The PDK used here is ASAP7 with modified .lib files: the timing, capacitance and power values were changed, while the .lef, .gds and wire RC files are unchanged. All results below are for the modified .lib, and differ from what the original PDK gives.

--- src/rtl/rv_mem_pkg.sv ---
// Shared memory-subsystem definitions: default widths for the multithreaded
// core's RAM ports and a helper that sizes round-robin pointers.
package rv_mem_pkg;

    localparam int DEFAULT_DATA_WIDTH  = 32;
    localparam int DEFAULT_NUM_THREADS = 4;

    // Bits needed to index n requesters; never less than one bit.
    function automatic int ptr_width(input int n);
        if (n <= 2) begin
            return 1;
        end
        return $clog2(n);
    endfunction

endpackage

--- src/rtl/rv_rr_picker.sv ---
// Combinational round-robin picker: returns the first set request bit found
// searching upward from ptr and wrapping at N-1. Shared by the data-port and
// instruction-fetch arbiters.
module rv_rr_picker #(
    parameter int N  = 4,
    parameter int PW = 2
) (
    input  logic [N-1:0]  req,
    input  logic [PW-1:0] ptr,
    output logic [N-1:0]  grant,
    output logic [PW-1:0] grant_idx,
    output logic          grant_valid
);

    // Scan offsets from farthest to nearest so the nearest set bit wins.
    always_comb begin
        grant       = '0;
        grant_idx   = '0;
        grant_valid = 1'b0;
        for (int off = N - 1; off >= 0; off--) begin
            if (req[(int'(ptr) + off) % N]) begin
                grant_valid = 1'b1;
                grant_idx   = PW'((int'(ptr) + off) % N);
            end
        end
        if (grant_valid) begin
            grant[grant_idx] = 1'b1;
        end
    end

endmodule

--- src/rtl/rv_ram_port_arbiter.sv ---
// Round-robin arbiter for RAM port B shared by the per-thread load/store units.
// One access per cycle, a lock hint for back-to-back ownership, and read data
// routed back to the winner one cycle after acceptance.
//
// Handshake: a request is accepted in the cycle where req_valid[i] & req_ready[i]
// are both high; req_ready is combinational and at most one-hot. Requesters hold
// their req_* fields stable until accepted. Exactly one cycle after acceptance
// rsp_valid[i] pulses for one cycle (reads and writes alike) with rsp_rdata
// carrying the read data for reads and zero for writes.
module rv_ram_port_arbiter
    import rv_mem_pkg::*;
#(
    parameter int DATA_WIDTH = DEFAULT_DATA_WIDTH,
    parameter int NUM_REQ    = DEFAULT_NUM_THREADS
) (
    input  logic                          clk,
    input  logic                          rst,
    input  logic [NUM_REQ-1:0]            req_valid,
    input  logic [NUM_REQ-1:0]            req_we,
    input  logic [NUM_REQ-1:0]            req_lock,
    input  logic [NUM_REQ*DATA_WIDTH-1:0] req_addr,
    input  logic [NUM_REQ*DATA_WIDTH-1:0] req_wdata,
    output logic [NUM_REQ-1:0]            req_ready,
    output logic [NUM_REQ-1:0]            rsp_valid,
    output logic [DATA_WIDTH-1:0]         rsp_rdata,
    output logic [DATA_WIDTH-1:0]         ram_addr,
    output logic                          ram_we,
    output logic [DATA_WIDTH-1:0]         ram_in,
    input  logic [DATA_WIDTH-1:0]         ram_out
);

    localparam int PTR_W = ptr_width(NUM_REQ);

    logic [PTR_W-1:0]   rr_ptr;
    logic [PTR_W-1:0]   lock_owner;
    logic               lock_active;
    logic [NUM_REQ-1:0] rsp_sel;
    logic               rsp_is_read;

    logic [NUM_REQ-1:0] pick_grant;
    logic [PTR_W-1:0]   pick_idx;
    logic               pick_valid;

    logic               lock_hit;
    logic               gnt_valid;
    logic [PTR_W-1:0]   gnt_idx;
    logic [NUM_REQ-1:0] gnt_onehot;

    rv_rr_picker #(
        .N  (NUM_REQ),
        .PW (PTR_W)
    ) u_picker (
        .req         (req_valid),
        .ptr         (rr_ptr),
        .grant       (pick_grant),
        .grant_idx   (pick_idx),
        .grant_valid (pick_valid)
    );

    // Lock owner overrides rotation while it keeps its request up; nothing is
    // granted during reset so the RAM sees an idle port.
    always_comb begin
        lock_hit   = lock_active && req_valid[lock_owner];
        gnt_valid  = !rst && (lock_hit || pick_valid);
        gnt_idx    = lock_hit ? lock_owner : pick_idx;
        gnt_onehot = '0;
        if (gnt_valid) begin
            if (lock_hit) begin
                gnt_onehot[lock_owner] = 1'b1;
            end else begin
                gnt_onehot = pick_grant;
            end
        end
    end

    assign req_ready = gnt_onehot;

    // Steer the winner's request onto the RAM port; idle port drives zeros.
    always_comb begin
        ram_we   = 1'b0;
        ram_addr = '0;
        ram_in   = '0;
        if (gnt_valid) begin
            ram_we   = req_we[gnt_idx];
            ram_addr = req_addr[int'(gnt_idx)*DATA_WIDTH +: DATA_WIDTH];
            ram_in   = req_wdata[int'(gnt_idx)*DATA_WIDTH +: DATA_WIDTH];
        end
    end

    // Rotation pointer, lock state and response routing, updated per grant.
    always_ff @(posedge clk) begin
        if (rst) begin
            rr_ptr      <= '0;
            lock_owner  <= '0;
            lock_active <= 1'b0;
            rsp_sel     <= '0;
            rsp_is_read <= 1'b0;
        end else if (gnt_valid) begin
            rr_ptr      <= (gnt_idx == PTR_W'(NUM_REQ - 1)) ? '0 : gnt_idx + 1'b1;
            lock_owner  <= gnt_idx;
            lock_active <= req_lock[gnt_idx];
            rsp_sel     <= gnt_onehot;
            rsp_is_read <= !req_we[gnt_idx];
        end else begin
            lock_active <= 1'b0;
            rsp_sel     <= '0;
            rsp_is_read <= 1'b0;
        end
    end

    // Response outputs; a response still pending when reset hits is dropped.
    always_comb begin
        rsp_valid = '0;
        rsp_rdata = '0;
        if (!rst) begin
            rsp_valid = rsp_sel;
            if ((|rsp_sel) && rsp_is_read) begin
                rsp_rdata = ram_out;
            end
        end
    end

endmodule

--- config.mk ---
export PLATFORM = asap7
export DESIGN_NAME = rv_ram_port_arbiter
export DESIGN_NICKNAME = d
export VERILOG_FILES = /design/src/rtl/rv_mem_pkg.sv /design/src/rtl/rv_rr_picker.sv /design/src/rtl/rv_ram_port_arbiter.sv
export SDC_FILE = /design/constraint.sdc
export NUM_CORES = 1
export LEC_CHECK = 0
export ABC_CLOCK_PERIOD_IN_PS = 480
export BUFFER_PORTS_ARGS = -buffer_cell BUFx2_ASAP7_75t_R
export CORE_AREA = 1 1 13 13.2
export CORNER = WC
export CTS_CLUSTER_DIAMETER = 20
export DETAILED_ROUTE_END_ITERATION = 8
export DIE_AREA = 0 0 14 14.2
export GPL_TIMING_DRIVEN = 0
export PLACE_DENSITY = 0.92
export SYNTH_ARGS = -nofsm -noshare
export SYNTH_HDL_FRONTEND = slang
export SYNTH_SLANG_ARGS = --single-unit
export TNS_END_PERCENT = 20
export WC_NLDM_LIB_FILES = /design/modified/asap7sc7p5t_AO_RVT_SS_nldm_211120.lib /design/modified/asap7sc7p5t_INVBUF_RVT_SS_nldm_220122.lib /design/modified/asap7sc7p5t_OA_RVT_SS_nldm_211120.lib /design/modified/asap7sc7p5t_SIMPLE_RVT_SS_nldm_211120.lib /design/modified/asap7sc7p5t_SEQ_RVT_SS_nldm_220123.lib
--- constraint.sdc ---
# times in ps, capacitances in fF
create_clock -name clk -period 480 [get_ports clk]
set_input_delay 0 -clock clk [delete_from_list [all_inputs] [get_ports clk]]
set_output_delay 0 -clock clk [all_outputs]
set_load 0.5 [all_outputs]
--- asap7_excerpts/config.mk ---
# Excerpt of asap7/config.mk
# A value set with ?= is a default, which the design's own settings replace.
export DONT_USE_CELLS          = *x1p*_ASAP7* *xp*_ASAP7*
export DONT_USE_CELLS          += SDF* ICG*
export MIN_ROUTING_LAYER       ?= M2
export MIN_CLK_ROUTING_LAYER   ?= M4
export MAX_ROUTING_LAYER       ?= M7
--- asap7_excerpts/tech.lef ---
# Excerpt of asap7/lef/asap7_tech_1x_201209.lef
LAYER M1
  TYPE ROUTING ;
  DIRECTION VERTICAL ;
  PITCH 0.036 ;
  WIDTH 0.018 ;
END M1
LAYER M2
  TYPE ROUTING ;
  DIRECTION HORIZONTAL ;
  WIDTH 0.018 ;
  PITCH 0.045 0.036 ;
END M2
LAYER M3
  TYPE ROUTING ;
  DIRECTION VERTICAL ;
  PITCH 0.036 ;
  WIDTH 0.018 ;
END M3
LAYER M4
  TYPE ROUTING ;
  DIRECTION HORIZONTAL ;
  PITCH 0.048 ;
  WIDTH 0.024 ;
END M4
LAYER M5
  TYPE ROUTING ;
  DIRECTION VERTICAL ;
  PITCH 0.048 ;
  WIDTH 0.024 ;
END M5
LAYER M6
  TYPE ROUTING ;
  DIRECTION HORIZONTAL ;
  PITCH 0.064 ;
  WIDTH 0.032 ;
END M6
LAYER M7
  TYPE ROUTING ;
  DIRECTION VERTICAL ;
  PITCH 0.064 ;
  WIDTH 0.032 ;
  TYPE ROUTING ;
  DIRECTION VERTICAL ;
END M7
# Excerpt of asap7/lef/asap7sc7p5t_28_R_1x_220121a.lef
SITE asap7sc7p5t
  CLASS CORE ;
  SIZE 0.054 BY 0.270 ;
END asap7sc7p5t
--- asap7_excerpts/setRC.tcl ---
# Excerpt of asap7/setRC.tcl
# kohm/um and fF/um, for estimates until the routed wires are extracted.
set_layer_rc -layer M2 -resistance 4.62311E-02 -capacitance 1.84542E-01
set_layer_rc -layer M3 -resistance 3.63251E-02 -capacitance 1.53955E-01
set_layer_rc -layer M4 -resistance 2.03083E-02 -capacitance 1.89434E-01
set_layer_rc -layer M5 -resistance 1.93005E-02 -capacitance 1.71593E-01
set_layer_rc -layer M6 -resistance 1.18619E-02 -capacitance 1.76146E-01
set_layer_rc -layer M7 -resistance 1.25311E-02 -capacitance 1.47030E-01
set_wire_rc -signal -resistance 3.23151E-02 -capacitance 1.73323E-01
set_wire_rc -clock -resistance 5.13971E-02 -capacitance 1.44549E-01
--- asap7_excerpts/modified/cells.lib ---
/* modified .lib (not the original values) */
/* An excerpt, not the whole library; the values are the modified ones that the flow read. It holds,
   for a selection of cell families, the type with the most total area after synthesis (run 1). Some
   cells of the worst setup path after synthesis (run 1) are included. Delay tables are given for
   some arcs of that path, cut to the rows and columns near its slews and loads. Further tables are
   examples, with their first few index points only. All files have the units and conditions of the
   first. Other cells, attributes and tables are omitted. */
/* /design/modified/asap7sc7p5t_AO_RVT_SS_nldm_211120.lib (modified) */
library (asap7sc7p5t_AO_RVT_SS_nldm_211120) {
  delay_model : table_lookup;
  capacitive_load_unit (1,ff);
  leakage_power_unit : "1pW";
  time_unit : "1ps";
  voltage_unit : "1V";
  nom_voltage : 0.63;
  lu_table_template (delay_template_7x7_x1) {
    variable_1 : input_net_transition;
    variable_2 : total_output_net_capacitance;
  }
  power_lut_template (power_template_7x7_x1) {
    variable_1 : input_transition_time;
    variable_2 : total_output_net_capacitance;
  }
  cell (AO21x1_ASAP7_75t_R) {
    area : 0.08748;
    leakage_power () {
      value : 2185.93;
    }
    pin (Y) {
      direction : output;
      function : "(A1 * A2) + (B)";
      timing () {
        related_pin : "A1";
        timing_sense : positive_unate;
        timing_type : combinational;
        cell_fall (delay_template_7x7_x1) {
          index_1 ("10, 20, 40");
          index_2 ("1.44, 2.88, 5.76");
          values ( \
            "21.0741, 25.7413, 34.3213", \
            "22.7539, 27.4389, 35.9925", \
            "26.3038, 30.9938, 39.5758" \
          );
        }
      }
      internal_power () {
        related_pin : "B";
        when : "(!A1 * !A2)";
        rise_power (power_template_7x7_x1) {
          index_1 ("5, 10");
          index_2 ("0.72, 1.44, 2.88");
          values ( \
            "0.0908241, 0.0938036, 0.0960806", \
            "0.0881933, 0.091288, 0.0937802" \
          );
        }
      }
    }
    pin (A1) {
      direction : input;
      capacitance : 0.571102;
    }
    pin (A2) {
      direction : input;
      capacitance : 0.58636;
    }
    pin (B) {
      direction : input;
      capacitance : 0.587347;
    }
  }
}
/* /design/modified/asap7sc7p5t_INVBUF_RVT_SS_nldm_220122.lib (modified) */
library (asap7sc7p5t_INVBUF_RVT_SS_nldm_211120) {
  lu_table_template (delay_template_7x7_x1) {
    variable_1 : input_net_transition;
    variable_2 : total_output_net_capacitance;
  }
  power_lut_template (power_template_7x7_x1) {
    variable_1 : input_transition_time;
    variable_2 : total_output_net_capacitance;
  }
  cell (BUFx2_ASAP7_75t_R) {
    area : 0.0729;
    leakage_power () {
      value : 2225.36;
    }
    pin (Y) {
      direction : output;
      function : "A";
      internal_power () {
        related_pin : "A";
        rise_power (power_template_7x7_x1) {
          index_1 ("5, 10, 20");
          index_2 ("1.44, 2.88, 5.76");
          values ( \
            "0.0862684, 0.0901977, 0.0932728", \
            "0.0850758, 0.0888735, 0.0919813", \
            "0.0824519, 0.0856699, 0.088951" \
          );
        }
      }
    }
    pin (A) {
      direction : input;
      capacitance : 0.55715;
    }
  }
  cell (BUFx3_ASAP7_75t_R) {
    area : 0.08748;
    pin (Y) {
      direction : output;
      function : "A";
      timing () {
        related_pin : "A";
        timing_sense : positive_unate;
        timing_type : combinational;
        cell_fall (delay_template_7x7_x1) {
          index_1 ("10, 20");
          index_2 ("2.88, 5.76, 11.52");
          values ( \
            "28.0294, 33.3313, 42.7241", \
            "31.4677, 36.7826, 46.1832" \
          );
        }
      }
    }
    pin (A) {
      direction : input;
      capacitance : 0.646478;
    }
  }
  cell (INVx1_ASAP7_75t_R) {
    area : 0.04374;
    leakage_power () {
      value : 1011.24;
    }
    pin (Y) {
      direction : output;
      function : "!A";
      timing () {
        related_pin : "A";
        timing_sense : negative_unate;
        timing_type : combinational;
        cell_fall (delay_template_7x7_x1) {
          index_1 ("40, 80, 160");
          index_2 ("1.44, 2.88");
          values ( \
            "23.0628, 31.2857", \
            "31.6098, 43.1472", \
            "42.9924, 58.8906" \
          );
        }
      }
    }
    pin (A) {
      direction : input;
      capacitance : 0.74082;
    }
  }
}
/* /design/modified/asap7sc7p5t_OA_RVT_SS_nldm_211120.lib (modified) */
library (asap7sc7p5t_OA_RVT_SS_nldm_211120) {
  lu_table_template (delay_template_7x7_x1) {
    variable_1 : input_net_transition;
    variable_2 : total_output_net_capacitance;
  }
  power_lut_template (power_template_7x7_x1) {
    variable_1 : input_transition_time;
    variable_2 : total_output_net_capacitance;
  }
  cell (OA211x2_ASAP7_75t_R) {
    area : 0.11664;
    leakage_power () {
      value : 2065.14;
    }
    pin (Y) {
      direction : output;
      function : "(A1 * B * C) + (A2 * B * C)";
      timing () {
        related_pin : "A1";
        timing_sense : positive_unate;
        timing_type : combinational;
        cell_rise (delay_template_7x7_x1) {
          index_1 ("5, 10");
          index_2 ("1.44, 2.88, 5.76");
          values ( \
            "23.8354, 27.9458, 34.8263", \
            "24.7095, 28.8098, 35.6987" \
          );
        }
      }
      internal_power () {
        related_pin : "C";
        when : "(!A1 * A2 * B)";
        rise_power (power_template_7x7_x1) {
          index_1 ("5, 10");
          index_2 ("1.44, 2.88");
          values ( \
            "0.14132, 0.145023", \
            "0.140655, 0.14437" \
          );
        }
      }
    }
    pin (A1) {
      direction : input;
      capacitance : 0.407266;
    }
    pin (A2) {
      direction : input;
      capacitance : 0.433263;
    }
    pin (B) {
      direction : input;
      capacitance : 0.328448;
    }
    pin (C) {
      direction : input;
      capacitance : 0.33764;
    }
  }
}
/* /design/modified/asap7sc7p5t_SIMPLE_RVT_SS_nldm_211120.lib (modified) */
library (asap7sc7p5t_SIMPLE_RVT_SS_nldm_211120) {
  lu_table_template (delay_template_7x7_x1) {
    variable_1 : input_net_transition;
    variable_2 : total_output_net_capacitance;
  }
  cell (AND2x2_ASAP7_75t_R) {
    area : 0.08748;
    leakage_power () {
      value : 2190.71;
    }
    pin (Y) {
      direction : output;
      function : "(A * B)";
      timing () {
        related_pin : "B";
        timing_sense : positive_unate;
        timing_type : combinational;
        cell_rise (delay_template_7x7_x1) {
          index_1 ("10, 20, 40");
          index_2 ("1.44, 2.88, 5.76");
          values ( \
            "18.971, 22.6076, 28.9949", \
            "21.0319, 24.6585, 31.0682", \
            "25.0589, 28.6707, 35.0662" \
          );
        }
      }
    }
    pin (A) {
      direction : input;
      capacitance : 0.510145;
    }
    pin (B) {
      direction : input;
      capacitance : 0.559042;
    }
  }
  cell (NAND2x1_ASAP7_75t_R) {
    area : 0.08748;
    leakage_power () {
      value : 1234.08;
    }
    pin (Y) {
      direction : output;
      function : "(!A) + (!B)";
      timing () {
        related_pin : "A";
        timing_sense : negative_unate;
        timing_type : combinational;
        cell_rise (delay_template_7x7_x1) {
          index_1 ("5, 10");
          index_2 ("0.72, 1.44");
          values ( \
            "14.4924, 19.0877", \
            "16.0842, 20.719" \
          );
        }
      }
    }
    pin (A) {
      direction : input;
      capacitance : 1.08213;
    }
    pin (B) {
      direction : input;
      capacitance : 1.0816;
    }
  }
  cell (NOR2x1_ASAP7_75t_R) {
    area : 0.08748;
    leakage_power () {
      value : 2529.23;
    }
    pin (Y) {
      direction : output;
      function : "(!A * !B)";
      timing () {
        related_pin : "A";
        timing_sense : negative_unate;
        timing_type : combinational;
        cell_rise (delay_template_7x7_x1) {
          index_1 ("5, 10");
          index_2 ("0.72, 1.44, 2.88");
          values ( \
            "10.7374, 14.318, 21.401", \
            "11.9941, 15.6013, 22.7134" \
          );
        }
      }
    }
    pin (A) {
      direction : input;
      capacitance : 0.902597;
    }
    pin (B) {
      direction : input;
      capacitance : 0.917428;
    }
  }
  cell (OR4x1_ASAP7_75t_R) {
    area : 0.10206;
    leakage_power () {
      value : 1177.56;
    }
    pin (Y) {
      direction : output;
      function : "(A) + (B) + (C) + (D)";
      timing () {
        related_pin : "A";
        timing_sense : positive_unate;
        timing_type : combinational;
        cell_rise (delay_template_7x7_x1) {
          index_1 ("5, 10");
          index_2 ("0.72, 1.44, 2.88");
          values ( \
            "17.0132, 21.3199, 29.5706", \
            "18.6671, 22.9746, 31.2703" \
          );
        }
      }
    }
    pin (A) {
      direction : input;
      capacitance : 0.686945;
    }
    pin (B) {
      direction : input;
      capacitance : 0.632251;
    }
    pin (C) {
      direction : input;
      capacitance : 0.627258;
    }
    pin (D) {
      direction : input;
      capacitance : 0.650933;
    }
  }
}
/* /design/modified/asap7sc7p5t_SEQ_RVT_SS_nldm_220123.lib (modified) */
library (asap7sc7p5t_SEQ_RVT_SS_nldm_220123) {
  lu_table_template (delay_template_7x7) {
    variable_1 : input_net_transition;
    variable_2 : total_output_net_capacitance;
  }
  cell (DFFHQNx1_ASAP7_75t_R) {
    area : 0.2916;
    leakage_power () {
      value : 4659.4;
    }
    pin (QN) {
      direction : output;
      function : "IQN";
      timing () {
        related_pin : "CLK";
        timing_sense : non_unate;
        timing_type : rising_edge;
        cell_rise (delay_template_7x7) {
          index_1 ("5, 10");
          index_2 ("1.44, 2.88");
          values ( \
            "62.7585, 73.0184", \
            "64.2359, 74.5007" \
          );
        }
      }
    }
    pin (CLK) {
      direction : input;
      capacitance : 0.446638;
    }
    pin (D) {
      direction : input;
      capacitance : 0.524726;
    }
    ff (IQN,IQNN) {
      clocked_on : "CLK";
      next_state : "!D";
    }
  }
}
(results with the modified .lib)
Cells and area after synthesis (run 1), for the excerpt's cell types --
Instances and area:
- OA211x2 | count 133, area of all instances 15.513 µm²
- AO21x1 | count 136, area of all instances 11.897 µm²
- BUFx2 | count 66, area of all instances 4.811 µm²
- AND2x2 | count 42, area of all instances 3.674 µm²
- DFFHQNx1 | count 10, area of all instances 2.916 µm²
- BUFx3 | count 10, area of all instances 0.875 µm²
- NOR2x1 | count 7, area of all instances 0.612 µm²
- INVx1 | count 8, area of all instances 0.350 µm²
- NAND2x1 | count 3, area of all instances 0.262 µm²
- OR4x1 | count 1, area of all instances 0.102 µm²
- other types (13) | count 90, area of all instances 11.854 µm²
- all cells | count 506, area of all instances 52.867 µm²

Cell delays on the worst setup path before layout (run 1) --
No wires, ideal clock.
Launch: kind reg2reg, launch clock arrival 0.0 ps
Arc by arc:
- DFFHQNx1 | arc CLK to QN, transitions rise to rise, input slew 0.0 ps, fanout 4, load capacitance 2.60 fF, cell delay 69.6 ps
- INVx1 | arc A to Y, transitions rise to fall, input slew 45.1 ps, fanout 3, load capacitance 2.17 fF, cell delay 28.5 ps
- AO21x1 | arc A1 to Y, transitions fall to fall, input slew 31.1 ps, fanout 2, load capacitance 1.50 fF, cell delay 24.9 ps
- AO22x1 | arc A2 to Y, transitions fall to fall, input slew 13.5 ps, fanout 1, load capacitance 1.23 fF, cell delay 25.3 ps
- BUFx6f | arc A to Y, transitions fall to fall, input slew 13.4 ps, fanout 10, load capacitance 6.39 fF, cell delay 28.6 ps
- AO221x1 | arc C to Y, transitions fall to fall, input slew 17.0 ps, fanout 1, load capacitance 0.65 fF, cell delay 27.6 ps
- BUFx3 | arc A to Y, transitions fall to fall, input slew 10.9 ps, fanout 7, load capacitance 4.88 fF, cell delay 32.0 ps
- AOI211x1 | arc A2 to Y, transitions fall to rise, input slew 22.2 ps, fanout 8, load capacitance 4.91 fF, cell delay 37.6 ps
- BUFx3 | arc A to Y, transitions rise to rise, input slew 69.3 ps, fanout 10, load capacitance 5.03 fF, cell delay 46.9 ps
- AND2x2 | arc B to Y, transitions rise to rise, input slew 29.6 ps, fanout 1, load capacitance 0.52 fF, cell delay 20.7 ps
At the end point: arrival time 341.8 ps, data required time 457.9 ps, setup slack 116.1 ps

(results with the modified .lib)
==> metrics list, run 1 <==
- Summed over all layers, the routed wires come to between 2 and 2.5 mm.
* Sequential-to-total area share from yosys stat: between 5 and 6%
- Worst slew margin: between 70% and 80%
- The tightest min-delay check is of the in -> reg type.
- The congestion estimate from routability-driven global placement came to 0.613.
* Endpoint arrival time on the critical path: 470 ps
- The first global-routing pass estimated 3.53 mm of wire.
- The die is around 14 µm tall.
- The tool flagged a number of max-cap violations equal to 0.
- DRC Markers: 0
* Hold path startpoint: rst
- AO21x1_ASAP7_75t_R is the most common cell in the netlist.
- The number of antenna diodes in the final layout is 0.
- In this run the cell area of the synthesized design comes to 52.9 µm².
- Number of iterations in the first detailed-routing pass: 4
* Classification of the worst setup path: reg -> out
- Syn nets: between 800 and 900
* Worst reg-to-reg setup slack: ~67 ps
- Wire per inst: ~2.5 µm
- Across every metal layer, demand over resource in global routing totals roughly 14%.
* Adder and majority gate portion of the synthesized area: 0%
- Final Hold Viols: 0
- Global routing finished with a remaining overflow of 0.
* Via count of the first global-routing pass: approximately 7000
- The largest total area in the synthesized netlist belongs to OA211x2_ASAP7_75t_R.
- CP Data Required Time: between 400 and 500 ps
- For this design, the sink count on the clock tree is 10.
* Ys async rst share: 0%
- The net count of the finished layout is around 1200.
* Final core utilization: 61.3%
* Number of port buffers: around 410
* Latest clock arrival within the worst-skew pair: roughly 64 ps
- Basic-gate share of the synthesized area counting and, or, nand and nor cells: between 10% and 20%
- After detailed routing, the number of vias per cell comes to about 7.6.
* Number of synthesized register bits: 10
* Share of the synthesized area in compound gates (AO/OA/AOI/OAI): ~73%
- For this configuration, the core starts out at a cell density of a little under two fifths.
- Across the VDD grid, the largest voltage drop is between 1 and 1.5 mV.
* Parity-gate share of the synthesized area counting xor and xnor cells: 0%
* Power Dens Cells: about 4200 nW/µm²
* Post-route setup slack: between 9 and 10 ps
- Cells after synthesis: 506
- STA classifies the critical path endpoint as an output port.
- The die covers roughly 200 µm².
* Antenna violation net count after detailed routing: 0
- Leading post-synthesis cells by cell area: OA211x2_ASAP7_75t_R (29%), AO21x1_ASAP7_75t_R (23%), AO22x1_ASAP7_75t_R (14%)
- Based on the critical path, the design can be clocked at up to 2.13 GHz.
- Averaged over all synthesized cells, the footprint is 0.104 µm².
- Pin placement for this block handled roughly 410 I/O pins.
- The clock arrives with between 2 and 3 ps of skew.
- CTS built an H-tree with a depth of 1.
- The core region is 142 µm².
* Dominant combinational cell family by area after synthesis: compound AO/OA/AOI/OAI gates
- The count of pins over their slew limit came to 0.
- Number of setup violations in the final report: 0
- Synthesis instantiated 23 different standard cells from the library.
- The startpoint identified for the worst register-to-register timing path is lock_owner[0]$_SDFFE_PP0P_.
- The worst path uses a little over nine tenths of the clock period.
* Worst setup slack before clock tree synthesis: approximately 54 ps
- Clock tree synthesis inserted a total of 3 buffers.
- Summing over every cut layer, the via total after detailed routing is between 7000 and 8000.
- Fraction of final layout cells sized beyond drive strength 1: 74.5%
- Post-DP HPWL: between 2 and 2.5 mm
- Of all nets on the critical path, the largest fanout is 10.
- Root buffer cell: BUFx4_ASAP7_75t_R
* Outcome: complete, no violations
* Least-Margin Pin Slew: between 80 and 90 ps
- Portion of synthesized cell area occupied by the leading cell type: between 20 and 30%
* Count of yosys warnings during synthesis: 1
- Aggregate negative setup slack: 0 ps
* Clock period minus final worst setup slack: roughly 470 ps
- In the synthesized netlist the dominant register cell turns out to be DFFHQNx1_ASAP7_75t_R.
* Die Width: roughly 14 µm
- Launching element of the worst setup path: lock_owner[0]$_SDFFE_PP0P_
- Static leakage: about 1.3 µW
* Number of standard-cell rows in the floorplan: 44
- Setup repair after global routing could not meet its margin everywhere.
- After clock tree synthesis, the clock-pin slew on the worst setup and hold paths is around 21 ps.
* Clock buffer depth: 2
- TritonCTS built the clock tree.
* Maximum number of pins on one net before global-route repair: 16
* Synth-to-layout area growth: 64.5%
* DRC marker count from the first detailed-route iteration: 252
- The worst setup path is launched from a flop.
- Most instantiated cells after synthesis: AO21x1_ASAP7_75t_R (136), OA211x2_ASAP7_75t_R (133), BUFx2_ASAP7_75t_R (66), AO22x1_ASAP7_75t_R (58), AND2x2_ASAP7_75t_R (42)
## registers in the layout, indices dropped and copies added (netlist names)
name,flops
rsp_sel,4
lock_owner,2
rr_ptr,2
lock_active,1
rsp_is_read,1
## repair_timing
item / 4_1_cts / 5_1_grt
setup buffers: 3 / 1
gates resized for setup: 7 / 15
hold buffers: 11 / 0
setup endpoints to repair: 67 / 68
cloned: 0 / 0
endpoints found under the hold margin: 6 / 0
## per-layer routing
layer / routed length (µm) / GRT usage, % / share of wire, %
M2: 713 / 29.7 / 29
M3: 999 / 24.6 / 40
M4: 516 / 7.38 / 21
M5: 266 / 7.56 / 11
M6: 0 / 0 / 0
M7: 0 / 0 / 0
## cells in the final DEF (no fill, tap or decap)
master / n
OA211x2_ASAP7_75t_R: 133
BUFx6f_ASAP7_75t_R: 2
AO221x1_ASAP7_75t_R: 3
OAI21x1_ASAP7_75t_R: 1
AOI211x1_ASAP7_75t_R: 3
OA21x2_ASAP7_75t_R: 3
OAI22x1_ASAP7_75t_R: 1
NAND2x2_ASAP7_75t_R: 2
AO21x1_ASAP7_75t_R: 136
BUFx4_ASAP7_75t_R: 3
NOR3x1_ASAP7_75t_R: 1
AND3x2_ASAP7_75t_R: 1
BUFx8_ASAP7_75t_R: 1
INVx2_ASAP7_75t_R: 1
BUFx4f_ASAP7_75t_R: 1
AOI21x1_ASAP7_75t_R: 3
NAND2x1_ASAP7_75t_R: 1
AND2x2_ASAP7_75t_R: 42
AO22x2_ASAP7_75t_R: 10
AND4x1_ASAP7_75t_R: 4
DFFHQNx1_ASAP7_75t_R: 10
BUFx3_ASAP7_75t_R: 26
OR4x1_ASAP7_75t_R: 1
INVx1_ASAP7_75t_R: 7
NOR2x1_ASAP7_75t_R: 7
BUFx2_ASAP7_75t_R: 467
AND3x1_ASAP7_75t_R: 1
AO22x1_ASAP7_75t_R: 58
## cell type report
class	instances	area, µm²
sequential	10	2.92
tap	88	2.57
clock buffer	4	0.481
multi-input combinational	411	43.9
fill	801	54.8
buffer	76	6.04
timing repair buffer	420	30.7
inverter	8	0.365
## per-stage QoR
step / instance area (µm²) / instances / total power [µW] / hold slack, ps
after global routing: 86.9 / 1017 / 385 / 5.09
after floorplan: 52.9 / 506 / 257 / 8.43
after detailed placement: 85.0 / 999 / 345 / 33.6
after global placement: 85.0 / 999 / 342 / 32.6
final: 86.9 / 1017 / 369 / 4.35
after CTS: 86.6 / 1016 / 365 / 2.24
## final timing paths
kind,to,depth (start not counted)
worst min register to register,rr_ptr[1]$_SDFFE_PP0P_,2
worst max-delay path,ram_addr[17],11
worst min-delay path,rr_ptr[1]$_SDFFE_PP0P_,4
worst max register to register,lock_active$_SDFF_PP0_,11
## power breakdown
| part | leakage [µW] | switching, µW | total (µW) | internal [µW] |
|---|---|---|---|---|
| Clock | 0.00974 | 6.84 | 15.8 | 8.94 |
| Sequential | 0.0412 | 3.83 | 21.7 | 17.9 |
| Combinational | 1.28 | 151 | 332 | 179 |
| Total | 1.33 | 162 | 369 | 206 |
## logic make-up after synthesis
logic type	Yosys count
buffers and inverters	85
DFF	10
AOI/OAI and AO/OA	351
and+or+nand+nor	60
## worst max-delay path, stage by stage (launching register included)
cell                  delay [ps]
DFFHQNx1_ASAP7_75t_R          82
AND2x2_ASAP7_75t_R            28
AO21x1_ASAP7_75t_R            26
AO22x1_ASAP7_75t_R            27
BUFx6f_ASAP7_75t_R            33
AO221x1_ASAP7_75t_R           30
BUFx3_ASAP7_75t_R             34
AOI211x1_ASAP7_75t_R          21
BUFx6f_ASAP7_75t_R            32
BUFx3_ASAP7_75t_R             37
AO22x1_ASAP7_75t_R            26
BUFx2_ASAP7_75t_R             24
Note: power is estimated with default switching activity, not from simulation.
==> inputs of run 2 (changes only) <==
ABC_CLOCK_PERIOD_IN_PS = 500   (was 480)
CTS_CLUSTER_SIZE = 14   (was unset)
clock period = 500 ps   (was 480 ps; I/O delays follow)
(results with the modified .lib)
==> run 2 against run 1 <==
Net effect:
- core utilization is 0.29 points lower
- final area down 0.47%
- non-clock buffer count down 2
- via count shrank 1.0%
- highest routed layer is now M6
- total power fell by 4.8%
- global-route usage shrank 0.068 points
- critical endpoint is now ram_in[20]
- combinational power shrank 5%
- routed wire length decreased by 0.72%
- hold slack got worse by 0.31 ps
- register-to-register slack improved by 6 ps
- clock skew shrank 0.20 ps
- sequential share of layout area about the same
==> metrics list, run 2 (synthesis gave the netlist of run 1 again) <==
- The run finished with clean final reports.
* GR Util All Layers: 14.0%
- The first global-routing pass estimated approximately 3.5 mm of wire.
- In this run the critical register-to-register path is captured at rsp_is_read$_SDFF_PP0_.
- Switching fraction of total power: between 40% and 50%
* Routed length on M3: approximately 980 µm
- More flip-flops sit in one register than any other, and that register is rsp_sel.
* Maximum net fanout on the critical path: 10
- The die is 14 µm wide.
- Total vias in the final route: approximately 7600
- After floorplanning, the core was divided into between 40 and 50 placement rows.
- In this run, CTS created clock tree buffers numbering 3.
* M3 layer usage reported by global route: between 20% and 30%
* Antenna diode instance count: 0
* Launching element of the worst setup path: lock_owner[0]$_SDFFE_PP0P_
- Count of fill cells added during filler insertion: 804
* Total clock sinks: 10
- The count of pins over their slew limit was 0.
- Sequential fraction of design power: just under 6%
* RSZ-0062 raised after global routing: false
- Maximum achievable frequency: 2.07 GHz
- Worst slew margin: between 70% and 80%
- Least-Margin Pin Slew: around 92 ps
- Number of setup violations in the final report: 0
* Final core utilization: 61.0%
* Logic gate share of total power: 89.8%
- The floorplan step defined a die boundary enclosing 199 µm².
* Highest-utilization routing layer at the global route stage: M2
- Maximum Capacitance Violations: 0
- GRT Residual Overflow: 0
- The clock network burns about 4.3% of the power.
- Endpoint arrival time on the critical path: ~480 ps
- In the final design database the tool counted approximately 1200 nets.
* Worst reg-to-reg setup slack: 73 ps
- Summed over all nets, wire length on M4 after detailed routing comes to around 510 µm.
- Clock buffer depth: 2
* Core Region: around 140 µm²
* Final Hold Viols: 0
- Wires add up to approximately 2.5 mm.
- Across the VDD grid, the largest voltage drop is roughly 1.2 mV.
- The area growth from synthesis to layout is 63.7%.
* Clock transition at the register clock pins on the worst setup and hold paths after CTS: 21 ps
- Fraction of final layout cells sized beyond drive strength 1: around three quarters
* M2 Wirelength: 721 µm
* M2 global-route usage: around 30%
- For this run, global-route usage on M4 was measured as under 10%.
* TritonCTS clock tree: done
- Power spent charging and discharging nets: 155 µW
* Hold path startpoint: rst
* Number of cell instances on the worst register-to-register path: 10
- CP Data Required Time: 500 ps
- Power Dens Cells: between 4000 and 5000 nW/µm²
- Maximum number of pins on one net before global-route repair: 11
* Post-detailed-route via-to-cell ratio: between 7 and 8
- Along the worst hold path, the cell count comes to 4.
* Number of port buffers: 405
- The worst setup path is launched from a flop.
- For the worst-skew pair, the clock arrives at the later sink with an insertion delay of about 64 ps.
- The critical path in this run is classified as reg -> out.
- The worst setup path is captured at an output port.
- Skew final: ~2.3 ps
* Biggest registers after layout: rsp_sel (4), lock_owner (2), rr_ptr (2)
- Internal power comes to slightly below 200 µW.
- The via count of the first global-routing pass was 6930.
- The worst hold path terminates at rr_ptr[1]$_SDFFE_PP0P_.
- The register with the most flip-flops in the layout has 4 of them.
* Path type of the worst min-delay path: in -> reg
* Number of iterations in the first detailed-routing pass: 4
- The worst register-to-register path begins at lock_owner[0]$_SDFFE_PP0P_.
- After detailed routing, the average wire length per cell comes to around 2.4 µm.
- For this run, design rule violations remaining after detail routing come to 0.
- Floorplan die height: ~14 µm
- Htree depth: 1
- Clock period minus final worst setup slack: approximately 480 ps
- The analysis attributes to cell leakage a power of ~1.3 µW.
- The design draws about 350 µW.
* Most common cell after layout, fill and taps aside: BUFx2_ASAP7_75t_R
- Dividing the final minimum period by the clock period gives a little over nine tenths.
- Final Wtd Congestion: about 0.61
- DRC marker count from the first detailed-route iteration: between 200 and 300
- The tree is rooted in a BUFx4_ASAP7_75t_R.
* Top Ports: about 410
- The library cells used most frequently in the layout, excluding fill and tap cells, are BUFx2_ASAP7_75t_R (483), AO21x1_ASAP7_75t_R (136), OA211x2_ASAP7_75t_R (133).
- Antenna violation net count after detailed routing: 0
* Post-DP HPWL: a little over 2 mm
- Initial Utilization: between 30% and 40%
- For the final routed database, the setup TNS stands at 0 ps.
run 2: timing repair:
| item | 4_1_cts | 5_1_grt |
|---|---|---|
| gates resized for setup | 0 | 4 |
| setup endpoints to repair | 0 | 66 |
| hold buffers | 11 | 0 |
| endpoints found under the hold margin | 6 | 0 |
| setup buffers | 0 | 2 |
run 2: metrics by stage:
step	setup WS [ps]	instances	hold slack, ps	area, µm²
2_1_floorplan	136	506	8.43	52.9
3_3_place_gp	74.2	999	32.6	85.0
3_5_place_dp	73.8	999	33.6	85.0
4_1_cts	2.55	1014	2.24	86.2
5_1_grt	0.0254	1015	5.09	86.5
6_report	16.1	1015	4.04	86.5
run 2: worst max-delay path by stage:
stage / end / slack, ps
final: ram_in[20] / 16
after global placement: ram_in[16] / 74
after detailed placement: ram_in[16] / 74
after CTS: ram_in[16] / 3
after floorplan: rsp_sel[3]$_SDFF_PP0_ / 136
after global routing: ram_in[16] / 0.03
run 2: layer usage:
| layer | vias up | part of all wire [%] |
|---|---|---|
| M3 | 901 | 40 |
| M4 | 258 | 20 |
| M6 | 0 | 0.040 |
| M5 | 2 | 11 |
| M1 | 2849 | - |
| M2 | 3638 | 29 |
| M7 | - | 0 |
run 2: critical path, cell delays in order (launching register included):
cell	delay (ps)
DFFHQNx1_ASAP7_75t_R	82
INVx2_ASAP7_75t_R	27
AO21x1_ASAP7_75t_R	29
AO22x1_ASAP7_75t_R	27
BUFx6f_ASAP7_75t_R	32
OAI21x1_ASAP7_75t_R	24
BUFx2_ASAP7_75t_R	59
BUFx2_ASAP7_75t_R	64
AO21x1_ASAP7_75t_R	26
AO22x2_ASAP7_75t_R	19
BUFx2_ASAP7_75t_R	22
run 2: power groups by stage:
stage / Combinational, µW / Sequential, µW / Clock [µW]
CTS: 313 / 20.7 / 15.5
floorplan: 226 / 20.4 / 0
global placement: 307 / 21.0 / 0
global route: 329 / 21.1 / 16.2
detailed placement: 310 / 21.1 / 0
finish: 316 / 20.9 / 15.1
run 2: area by class of cell:
cell class / instances / area [µm²] / area share (%)
multi-input combinational: 411 / 43.9 / 50.7
timing repair buffer: 418 / 30.5 / 35.3
buffer: 76 / 5.77 / 6.67
sequential: 10 / 2.92 / 3.37
tap: 88 / 2.57 / 2.97
clock buffer: 4 / 0.481 / 0.556
inverter: 8 / 0.365 / 0.421
==> inputs of run 3 (changes only) <==
REMOVE_ABC_BUFFERS = 1   (was unset)
(results with the modified .lib)
==> run 3 against run 2 <==
Net effect:
- maximum frequency down 1.1%
- flip-flop and latch count unchanged
- critical endpoint is now ram_addr[15]
- largest cell class unchanged
- total power increased by 1.4%
==> metrics list, run 3 (synthesis gave the netlist of run 1 again) <==
* GR Util All Layers: a little over an eighth
- In this run the power density over the cells is 4100 nW/µm².
* Leading cell types in the layout, fill and taps excluded: BUFx2_ASAP7_75t_R (431), AO21x1_ASAP7_75t_R (136), OA211x2_ASAP7_75t_R (133)
* Total clock sinks: 10
* Maximum achievable frequency: slightly above 2 GHz
* Classification of the worst setup path: reg -> out
- Antenna violation net count after detailed routing: 0
* Minimum hold slack: ~1.5 ps
- The number of antenna diodes in the final layout is 0.
- Most common cell after layout, fill and taps aside: BUFx2_ASAP7_75t_R
- Detailed routing inserted a total of 7389 vias.
- Worst R2R End: lock_active$_SDFF_PP0_
* Finished Cell Area: ~87 µm²
- The die covers 199 µm².
- At the end of routability-driven placement, the weighted congestion stood at 0.609.
- VDD IR max: 1.85 mV
- Number of cell instances on the worst register-to-register path: 8
* Number of max-slew violations in the final report: 0
- DRC marker count from the first detailed-route iteration: 237
- Summing all placed instances gives a cell area of 84.0 µm².
* Maximum number of pins on one net before global-route repair: 70
- DRC Markers: 0
- Number of iterations in the first detailed-routing pass: 4
- Worst slew margin: 23.8%
* Portion of the clock cycle consumed by the worst path in the final layout: a little over nine tenths
- Post-detailed-route via-to-cell ratio: around 7.5
- Worst hold path cell count: 4
- Count of fill cells added during filler insertion: 687
* Floorplan die height: between 10 and 15 µm
* Clock buffer depth: 2
* Static leakage: around 1.4 µW
- The path with the worst hold slack has its endpoint at rr_ptr[1]$_SDFFE_PP0P_.
- CP Data Required Time: 500 ps
- Wire per inst: about 2.3 µm
- Wire segments on M4 add up to around 470 µm in the final route.
- TritonCTS clock tree: done
* Number of standard-cell rows in the floorplan: 44
- Of all nets on the critical path, the largest fanout is 16.
- Worst reg-to-reg setup slack: 106 ps
* Root buffer cell: BUFx4_ASAP7_75t_R
* Least-Margin Pin Slew: 244 ps
* Critical register-to-register path startpoint: lock_owner[0]$_SDFFE_PP0P_
- At the later pin of the worst-skew pair, clock insertion delay measures 64 ps.
* Hold path startpoint: rst
- The worst path in the final design needs a cycle of 489 ps, including I/O delays and setup.
* Final Hold Viols: 0
* M2 Wirelength: 593 µm
- In the final design database the tool counted 1198 nets.
- Clock tree synthesis inserted a total of 3 buffers.
- The path class of the tightest hold or removal check is in -> reg.
- In the final layout, the registers with the most flip-flops are rsp_sel (4), lock_owner (2), rr_ptr (2).
* Maximum Capacitance Violations: 0
- The flow ran to the end, and the final reports show no timing, DRC or antenna violations.
* Core Region: roughly 140 µm²
- Element type at the critical path end: output port
* RSZ-0062 raised after global routing: false
- Compared with the post-synthesis result, the final layout area differs by 64.6%.
* Number of port buffers: approximately 400
* Htree depth: 1
- Initial Utilization: 37.3%
- After clock tree synthesis, the clock-pin slew on the worst setup and hold paths is 21 ps.
- Number of flip-flops under the largest register name: 4
* Startpoint Class: flop
- Top Ports: slightly above 400
* Endpoint arrival time on the critical path: 489 ps
- Global-route wire length before repair: 3.37 mm
- Number of cells in the finished layout apart from fillers: roughly 980
* Via count of the first global-routing pass: between 6000 and 7000
* Aggregate negative setup slack: 0 ps
* Register with the most flip-flops: rsp_sel
* Total Wirelength: approximately 2.3 mm
- Detailed placement finished with a half-perimeter wire length of 1.84 mm.
- Cells with a size suffix above 1 make up 73.6% of the layout.
- Cells fill approximately three fifths of the core in the end.
- Setup violations remaining at the end of the flow were counted as 0.
* Routed length on M3: between 1 and 1.5 mm
- Including well taps, the total number of placed cells is approximately 950.
- Die Width: ~14 µm
- GRT Residual Overflow: 0
- Skew final: roughly 1.9 ps
-- run 3: cell count changes in the layout (fill, tap and decap cells not counted), sizes merged --
cell / before / now
BUF: 498 / 465
AO22: 68 / 69
-- run 3: report_power, final --
group | total (µW) | internal [µW] | switching [µW]
clock network | 15.0 | 8.58 | 6.41
logic | 321 | 177 | 142
registers | 20.6 | 17.1 | 3.43
-- run 3: final cells by class --
type                    count  area (µm²)  share of cell area [%]
repair buffers            461        36.6                    42.0
clock buffers               4       0.481                   0.553
well taps                  88        2.57                    2.95
flip-flops and latches     10        2.92                    3.35
multi-input cells         412        44.1                    50.7
inverters                   8       0.365                   0.419
-- run 3: per-stage QoR --
| stage | power, µW | worst slack, ps |
|---|---|---|
| finish | 356 | 10.6 |
| CTS | 350 | 4.35 |
| floorplan | 241 | -381 |
| global route | 371 | 1.35 |
| global placement | 324 | -671 |
| detailed placement | 329 | -33.7 |
-- run 3: worst max-delay path: stages (launching register included) --
cell	delay, ps
DFFHQNx1_ASAP7_75t_R	81
AND2x2_ASAP7_75t_R	27
AO21x1_ASAP7_75t_R	28
AO22x2_ASAP7_75t_R	33
BUFx6f_ASAP7_75t_R	29
AO221x2_ASAP7_75t_R	44
AOI211x1_ASAP7_75t_R	27
BUFx6f_ASAP7_75t_R	31
BUFx6f_ASAP7_75t_R	29
BUFx6f_ASAP7_75t_R	36
AO22x1_ASAP7_75t_R	26
BUFx2_ASAP7_75t_R	25
-- run 3: how the worst max path moves through the flow --
stage	endpoint	startpoint	slack, ps
2_1_floorplan	lock_active$_SDFF_PP0_	lock_owner[0]$_SDFFE_PP0P_	-381
3_3_place_gp	ram_addr[15]	lock_owner[0]$_SDFFE_PP0P_	-671
3_5_place_dp	ram_addr[15]	lock_owner[0]$_SDFFE_PP0P_	-34
4_1_cts	ram_in[1]	lock_owner[0]$_SDFFE_PP0P_	4
5_1_grt	ram_addr[15]	lock_owner[0]$_SDFFE_PP0P_	1
6_report	ram_addr[15]	lock_owner[0]$_SDFFE_PP0P_	11
-- run 3: per-layer routing --
layer  vias to the layer above  global-route usage (%)
M1                        2788                       -
M2                        3586                    23.3
M3                         801                    26.0
M4                         212                    8.78
M5                           2                    5.86
M6                           0                       0
M7                           -                       0
-- run 3: what timing repair did --
action / CTS / global route
setup buffers: 10 / 7
pin swaps: 4 / 1
gates cloned: 1 / 0
setup endpoints to repair: 66 / 31
gates resized for setup: 3 / 5
hold endpoints to repair: 6 / 0
hold buffers: 11 / 0
